$ cat config.mk
export PLATFORM = asap7
export DESIGN_NAME = pmem_write_buffer_flat
export DESIGN_NICKNAME = d
export VERILOG_FILES = /design/src/rtl/pmem_write_buffer_pkg.sv /design/src/rtl/pmem_write_buffer_if.sv /design/src/rtl/pmem_write_buffer_entry_array.sv /design/src/rtl/pmem_write_buffer.sv /design/src/flat_wrapper.sv
export SDC_FILE = /design/constraint.sdc
export NUM_CORES = 2
export LEC_CHECK = 0
export ABC_AREA = 0
export BUFFER_PORTS_ARGS = -buffer_cell BUFx2_ASAP7_75t_R
export CORE_ASPECT_RATIO = 2
export CORE_MARGIN = 1.5
export CORE_UTILIZATION = 50
export CORNER = BC
export DETAILED_ROUTE_END_ITERATION = 10
export PLACE_DENSITY = 0.78
export SLEW_MARGIN = 20
export SYNTH_ARGS = -nofsm -noshare
export SYNTH_HDL_FRONTEND = slang
export SYNTH_SLANG_ARGS = --single-unit
$ cat constraint.sdc
# times in ps, capacitances in fF
create_clock -name clk -period 280 [get_ports clk]
set_input_delay 14 -clock clk [delete_from_list [all_inputs] [get_ports clk]]
set_output_delay 14 -clock clk [all_outputs]
set_load 1 [all_outputs]
$ cat src/rtl/pmem_write_buffer_pkg.sv
// pmem_write_buffer_pkg: shared types and constants for the eviction write buffer
package pmem_write_buffer_pkg;
  localparam int LINE_OFFSET_BITS = 5;
  typedef logic [255:0] line_t;
  typedef logic [15:0] addr_t;
  typedef logic [10:0] index_t;
  typedef enum logic [2:0] {IDLE, RESP, RD_MISS, RD_DONE, DRAIN} state_t;
endpackage

$ cat src/rtl/pmem_write_buffer_if.sv
// pmem_write_buffer_if: L1-side and memory-side bus of the write buffer
// slave: the buffer (takes L1 requests and memory responses)
// master: the L1 cache plus physical memory surrounding it
interface pmem_write_buffer_if;
  import pmem_write_buffer_pkg::*;
  logic mem_read, mem_write, mem_resp, pmem_read, pmem_write, pmem_resp;
  addr_t mem_address, pmem_address;
  line_t mem_wdata, mem_rdata, pmem_wdata, pmem_rdata;
  modport slave(input mem_read, mem_write, mem_address, mem_wdata, pmem_resp, pmem_rdata,
                output mem_resp, mem_rdata, pmem_read, pmem_write, pmem_address, pmem_wdata);
  modport master(output mem_read, mem_write, mem_address, mem_wdata, pmem_resp, pmem_rdata,
                 input mem_resp, mem_rdata, pmem_read, pmem_write, pmem_address, pmem_wdata);
endinterface

$ cat src/rtl/pmem_write_buffer_entry_array.sv
// pwb_entry_array: DEPTH line entries with parallel index match and a head read port
// i_we/i_wptr/i_windex/i_wline: write (sets valid); i_inv/i_inv_ptr: invalidate
// i_lookup -> o_hit/o_hit_ptr/o_hit_line; i_head -> o_head_index/o_head_line
import pmem_write_buffer_pkg::*;
module pwb_entry_array #(parameter int DEPTH = 4) (
  input  logic                       clk,
  input  logic                       rst,
  input  logic                       i_we,
  input  logic [$clog2(DEPTH)-1:0]   i_wptr,
  input  index_t                     i_windex,
  input  line_t                      i_wline,
  input  logic                       i_inv,
  input  logic [$clog2(DEPTH)-1:0]   i_inv_ptr,
  input  index_t                     i_lookup,
  input  logic [$clog2(DEPTH)-1:0]   i_head,
  output logic                       o_hit,
  output logic [$clog2(DEPTH)-1:0]   o_hit_ptr,
  output line_t                      o_hit_line,
  output index_t                     o_head_index,
  output line_t                      o_head_line
);
  localparam int PW = $clog2(DEPTH);
  logic [DEPTH-1:0] r_valid;
  index_t r_index [DEPTH];
  line_t r_line [DEPTH];
  always_ff @(posedge clk) begin
    if (rst) r_valid <= '0;
    else begin
      if (i_we) begin
        r_valid[i_wptr] <= 1'b1;
        r_index[i_wptr] <= i_windex;
        r_line[i_wptr] <= i_wline;
      end
      if (i_inv) r_valid[i_inv_ptr] <= 1'b0;
    end
  end
  // indices are unique, so at most one entry can match
  always_comb begin
    o_hit = 1'b0;
    o_hit_ptr = '0;
    for (int i = 0; i < DEPTH; i++)
      if (r_valid[i] && r_index[i] == i_lookup) begin
        o_hit = 1'b1;
        o_hit_ptr = PW'(i);
      end
  end
  assign o_hit_line = r_line[o_hit_ptr];
  assign o_head_index = r_index[i_head];
  assign o_head_line = r_line[i_head];
endmodule

$ cat src/rtl/pmem_write_buffer.sv
// pmem_write_buffer: eviction write buffer between L1 memory port and physical memory
// clk/rst: clock, synchronous active-high reset; bus: L1 (mem_*) and memory (pmem_*) sides
// PMEM_WRITE_BUFFER_READ_FWD_EN: serve read hits from the buffer instead of draining first
import pmem_write_buffer_pkg::*;
module pmem_write_buffer #(parameter int DEPTH = 4) (
  input logic clk,
  input logic rst,
  pmem_write_buffer_if.slave bus
);
  localparam int PW = $clog2(DEPTH);
  state_t r_state, w_next;
  logic [PW-1:0] r_head, r_tail, w_hit_ptr;
  logic [PW:0] r_count;
  line_t r_rdata, r_pwdata, w_hit_line, w_head_line;
  addr_t r_paddr;
  index_t w_index, w_head_index;
  logic w_hit, w_we, w_deq, w_full, w_fwd, w_load, w_unused;
`ifdef PMEM_WRITE_BUFFER_READ_FWD_EN
  assign w_fwd = 1'b1;
`else
  assign w_fwd = 1'b0;
`endif
  assign w_unused = &{1'b0, bus.mem_address[LINE_OFFSET_BITS-1:0]};
  assign w_index = bus.mem_address[15:LINE_OFFSET_BITS];
  assign w_full = r_count == (PW+1)'(DEPTH);
  pwb_entry_array #(.DEPTH(DEPTH)) u_arr (
    .clk(clk), .rst(rst),
    .i_we(w_we), .i_wptr(w_hit ? w_hit_ptr : r_tail), .i_windex(w_index), .i_wline(bus.mem_wdata),
    .i_inv(w_deq), .i_inv_ptr(r_head), .i_lookup(w_index), .i_head(r_head),
    .o_hit(w_hit), .o_hit_ptr(w_hit_ptr), .o_hit_line(w_hit_line),
    .o_head_index(w_head_index), .o_head_line(w_head_line)
  );
  // a write to a full buffer drains first and is retried on return to IDLE
  always_comb begin
    w_next = r_state;
    w_we = 1'b0;
    w_deq = 1'b0;
    case (r_state)
      IDLE:
        if (bus.mem_write) begin
          w_we = w_hit || !w_full;
          w_next = w_we ? RESP : DRAIN;
        end else if (bus.mem_read) w_next = !w_hit ? RD_MISS : w_fwd ? RESP : DRAIN;
        else if (r_count != '0) w_next = DRAIN;
      RESP: w_next = IDLE;
      RD_MISS: w_next = bus.pmem_resp ? RD_DONE : RD_MISS;
      RD_DONE: w_next = RESP;
      DRAIN: begin
        w_deq = bus.pmem_resp;
        w_next = bus.pmem_resp ? IDLE : DRAIN;
      end
      default: w_next = IDLE;
    endcase
  end
  assign w_load = (r_state == IDLE && !bus.mem_write && bus.mem_read && w_hit && w_fwd) ||
                  (r_state == RD_MISS && bus.pmem_resp);
  always_ff @(posedge clk) begin
    if (rst) begin
      r_state <= IDLE;
      r_head <= '0;
      r_tail <= '0;
      r_count <= '0;
      r_rdata <= '0;
      r_paddr <= '0;
      r_pwdata <= '0;
    end else begin
      r_state <= w_next;
      if (w_load) r_rdata <= r_state == RD_MISS ? bus.pmem_rdata : w_hit_line;
      if (r_state == IDLE && w_next == RD_MISS) r_paddr <= {w_index, {LINE_OFFSET_BITS{1'b0}}};
      // drain address/data are captured once so they stay frozen for the transaction
      if (r_state == IDLE && w_next == DRAIN) begin
        r_paddr <= {w_head_index, {LINE_OFFSET_BITS{1'b0}}};
        r_pwdata <= w_head_line;
      end
      if (w_we && !w_hit) begin
        r_tail <= r_tail + 1'b1;
        r_count <= r_count + 1'b1;
      end
      if (w_deq) begin
        r_head <= r_head + 1'b1;
        r_count <= r_count - 1'b1;
      end
    end
  end
  assign bus.mem_resp = r_state == RESP;
  assign bus.mem_rdata = r_rdata;
  assign bus.pmem_read = r_state == RD_MISS;
  assign bus.pmem_write = r_state == DRAIN;
  assign bus.pmem_address = r_paddr;
  assign bus.pmem_wdata = r_pwdata;
endmodule
$ cat src/flat_wrapper.sv
// flat-port wrapper written by rule: the top's interface ports become plain ports
module pmem_write_buffer_flat 
#(parameter int DEPTH = 4)
  (clk, rst, bus_mem_read, bus_mem_write, bus_mem_address, bus_mem_wdata, bus_pmem_resp, bus_pmem_rdata, bus_mem_resp, bus_mem_rdata, bus_pmem_read, bus_pmem_write, bus_pmem_address, bus_pmem_wdata);
  pmem_write_buffer_if bus_i ();
  input logic clk;
  input logic rst;
  input wire logic [$bits(bus_i.mem_read)-1:0] bus_mem_read;
  input wire logic [$bits(bus_i.mem_write)-1:0] bus_mem_write;
  input wire logic [$bits(bus_i.mem_address)-1:0] bus_mem_address;
  input wire logic [$bits(bus_i.mem_wdata)-1:0] bus_mem_wdata;
  input wire logic [$bits(bus_i.pmem_resp)-1:0] bus_pmem_resp;
  input wire logic [$bits(bus_i.pmem_rdata)-1:0] bus_pmem_rdata;
  output wire logic [$bits(bus_i.mem_resp)-1:0] bus_mem_resp;
  output wire logic [$bits(bus_i.mem_rdata)-1:0] bus_mem_rdata;
  output wire logic [$bits(bus_i.pmem_read)-1:0] bus_pmem_read;
  output wire logic [$bits(bus_i.pmem_write)-1:0] bus_pmem_write;
  output wire logic [$bits(bus_i.pmem_address)-1:0] bus_pmem_address;
  output wire logic [$bits(bus_i.pmem_wdata)-1:0] bus_pmem_wdata;
  assign bus_i.mem_read = bus_mem_read;
  assign bus_i.mem_write = bus_mem_write;
  assign bus_i.mem_address = bus_mem_address;
  assign bus_i.mem_wdata = bus_mem_wdata;
  assign bus_i.pmem_resp = bus_pmem_resp;
  assign bus_i.pmem_rdata = bus_pmem_rdata;
  assign bus_mem_resp = bus_i.mem_resp;
  assign bus_mem_rdata = bus_i.mem_rdata;
  assign bus_pmem_read = bus_i.pmem_read;
  assign bus_pmem_write = bus_i.pmem_write;
  assign bus_pmem_address = bus_i.pmem_address;
  assign bus_pmem_wdata = bus_i.pmem_wdata;
  pmem_write_buffer #(.DEPTH(DEPTH)) u_core (.clk(clk), .rst(rst), .bus(bus_i));
endmodule
==> results.md <==
* Syn_area_per_cell at 0.122 sq um
* Required @ worst endpoint at 360 ps
* Vias in the first global route at 89670
* P_int at 24800 uW
* Flops & latches, synth at 1607
* Max_cap viols at 0
* Io pins at 1064
* Gpl congestion at 0.648
* Unrepaired setup endpoints after global routing: true
* Core area at 2150 sq um
* Worst Hold Class: input port to flip-flop
* H-Tree Depth at 3
* Synth cell types at 34
* RR Endpoint: u_core.u_arr.r_line[2][252]$_DFFE_PP_
* Critical Path Sink Type: flip-flop
* Critical path peak fanout at 34
* Violated checks: setup timing
* Comb pwr share at 0.335
* Mapped Area at 1080 sq um
* First-pass GRT wire length at 53.4 mm
* P_leak at 1.02 uW
* Total Power at 34500 uW
* Sinks on the clock net at 1607
* Status: complete, but fails checks
* Length in cells of the worst reg-to-reg path at 10
* Starting Density at 0.502
* Standard-cell rows at 243
* Clk network pwr share at 0.221
* ANT nets after route at 0
* Setup violators final at 1340
* Worst hold stages at 7
* Slew Viols, Final at 0
* WS Path Type: flip-flop to flip-flop
* Mean routed wirelength per cell at 3.09 um
* Slew HR at 0.318
* Slew @ Worst Pin at 218 ps
* Psw at 9720 uW
* DR pass1 iterations at 5
* Setup WS post-layout at -66.1 ps
* R2R Setup Slk at -66 ps
* Total GRT Usage at 0.172
* Port Buffer Count at 1053
* Post-synth top flop: DFFHQNx1
* Maximum vdd drop at 16.5 mV
* TritonCTS buffer count at 74
* Final Skew at 17.4 ps
* Chip height at 68.8 um
* Seq pwr share at 0.445
* CP Launch Point: u_core.u_arr.r_index[3][5]$_DFFE_PP_
* Nets at 13519
* Die X at 35.9 um
* Via-per-instance ratio at 7.89
* Register area share after synthesis at 0.433
* DRC errors left at 0
* Die Area at 2470 sq um
* Crit path capture: u_core.u_arr.r_line[2][252]$_DFFE_PP_
* Clock Path Buffers at 3
* F_max at 2890 MHz
* Routed WL at 42.1 mm
* Sw frac at 0.282
* Later-pin clock latency in the skew report at 92 ps
* ANT cells at 0
* Clk pin slew, worst setup/hold paths at 18 ps
* Async S/R FF share, synth at 0
* Fin. Hold Viols at 0
* Period minus WS final at 346 ps
* Ratio of cells with drive above 1 in the final layout at 0.577
* Power per cell area at 23100 nW/um^2
* TritonCTS clock tree: built
* Period Utilization, post-route at 1.24
* Pin count of the biggest net entering global routing at 98
* Synth warnings at 1
* Post-DP HPWL at 24.1 mm
* Via count at 107690
* Beginning of the worst register-to-register path: u_core.u_arr.r_index[3][5]$_DFFE_PP_
* Setup crit start kind: flip-flop
* Drt first-iter violations at 3115
* Grt ovf at 0
* Min-delay src: bus_mem_address[7]
* CTS root buf: BUFx16f
* Core Util, Final at 0.692
* Syn Inst Count at 8828
* P&R area growth vs syn at 37.8%
* Worst Path Arrival at 426 ps
[repair_timing]
| action | in CTS | in global routing |
|---|---|---|
| setup endpoints to repair | 1339 | 1340 |
| gates cloned | 50 | 47 |
| hold buffers | 2093 | 1028 |
| pin swaps | 70 | 53 |
| resized for setup | 209 | 168 |
| setup buffers | 66 | 43 |
| endpoints found under the hold margin | 1404 | 437 |
[state kept, by name, summed over array words and instances (netlist names), named ones only]
| name | flops |
|---|---|
| u_core.bus.pmem_address | 11 |
| u_core.r_tail | 2 |
| u_core.u_arr.r_line | 1024 |
| u_core.r_count | 3 |
| u_core.r_head | 2 |
| u_core.u_arr.r_valid | 4 |
| u_core.bus.pmem_wdata | 256 |
| u_core.bus.mem_rdata | 256 |
| u_core.u_arr.r_index | 44 |
| u_core.r_state | 3 |
[Yosys cell counts (all sizes together) (5+ instances only)]
| cell | number | area [sq um] |
|---|---|---|
| OR5 | 12 | 1.40 |
| AND4 | 15 | 1.53 |
| OA21 | 1582 | 161 |
| AOI21 | 18 | 2.10 |
| AO21 | 287 | 25.1 |
| AND3 | 8 | 0.700 |
| OAI21 | 5 | 0.583 |
| NOR2 | 288 | 25.2 |
| OR2 | 12 | 1.05 |
| AND2 | 24 | 2.10 |
| BUF | 832 | 62.4 |
| DFFHQN | 1607 | 469 |
| XNOR2 | 35 | 5.61 |
| NAND2 | 546 | 47.8 |
| INV | 1607 | 70.3 |
| AOI22 | 12 | 1.75 |
| OR3 | 557 | 48.7 |
| OR4 | 552 | 56.3 |
| XOR2 | 19 | 3.05 |
| OA211 | 782 | 91.2 |
[through the flow]
step	std cells	cell area [sq um]	setup TNS, ps	hold slack, ps	worst slack [ps]
final	13652	1490	-61438	10.0	-66.1
after global routing	13652	1490	-65098	1.12	-69.2
after CTS	12537	1400	-54185	-69.9	-58.0
after detailed placement	10194	1180	-44115	34.7	-47.7
after global placement	10194	1180	-42816	34.6	-43.4
after floorplan	8832	1090	-4836	25.1	-10.3
[routing by layer]
layer  vias to the layer above  routed length, um  GRT usage
M7                           -                136    0.00287
M6                          22                 14  0.0000758
M5                          36               3230     0.0711
M4                        1819               6810     0.0591
M3                       12480              20600      0.367
M2                       55645              11300      0.339
M1                       37688                  -          -
[cell type report]
class | count | area [sq um]
fill | 7959 | 664
clock buffer | 111 | 39.9
clock inverter | 23 | 4.42
tap | 608 | 17.7
timing repair buffer | 4910 | 408
tie | 5 | 0.219
sequential | 1607 | 469
inverter | 1607 | 70.3
multi-input combinational | 4781 | 481
[critical path, stage by stage, from the launching register on]
cell	delay, ps
DFFHQNx1	46
XNOR2x2	28
OR5x1	34
OR5x1	38
AND4x2	20
AO221x2	29
BUFx3	18
BUFx6f	16
BUFx6f	34
OR3x1	27
OA21x2	14
[power by group through the flow]
stage	sequential (uW)	combinational (uW)	clock, uW
detailed placement	15600	9630	0
finish	15300	11500	7610
CTS	15300	10600	7580
global route	15400	11900	7790
floorplan	15400	8100	0
global placement	15500	9510	0
[placed cells by master, fill, tap and decap left out, types with 12 or more instances in the layout]
cell | synthesis | routed
AND2x2 | 24 | 23
AND4x1 | 15 | 13
AO21x1 | 286 | 285
AOI21x1 | 18 | 18
AOI22x1 | 12 | 12
BUFx12 | 0 | 12
BUFx12f | 0 | 134
BUFx2 | 752 | 4184
BUFx24 | 0 | 83
BUFx3 | 70 | 307
BUFx4 | 0 | 36
BUFx4f | 0 | 30
BUFx6f | 10 | 234
DFFHQNx1 | 1607 | 1598
INVx1 | 1607 | 1605
NAND2x1 | 546 | 544
NOR2x1 | 288 | 286
OA211x2 | 782 | 782
OA21x2 | 1582 | 1582
OR2x2 | 12 | 12
OR3x1 | 557 | 556
OR4x1 | 552 | 552
OR5x1 | 12 | 12
XNOR2x2 | 35 | 35
XOR2x2 | 19 | 19
[worst min path at each step]
stage	to	slack [ps]
5_1_grt	u_core.bus.mem_rdata[179]$_SDFFE_PP0P_	1
3_5_place_dp	u_core.u_arr.r_valid[3]$_SDFF_PP0_	35
2_1_floorplan	u_core.bus.mem_rdata[0]$_SDFFE_PP0P_	25
6_report	u_core.bus.pmem_address[7]$_SDFFE_PP0P_	10
3_3_place_gp	u_core.u_arr.r_valid[3]$_SDFF_PP0_	35
4_1_cts	u_core.bus.mem_rdata[255]$_SDFFE_PP0P_	-70
[cell families (layout without fill, tap and decap cells)]
logic type | after synthesis | after routing | synth area share
buffers and inverters | 2439 | 6651 | 0.123
xor gates and xnor gates | 54 | 54 | 0.00801
and+or+nand+nor | 2022 | 2022 | 0.172
DFF | 1607 | 1607 | 0.433
AOI/OAI and AO/OA | 2705 | 2705 | 0.264
other | 1 | 5 | 0.0000405
(Power assumes the default switching activity.)
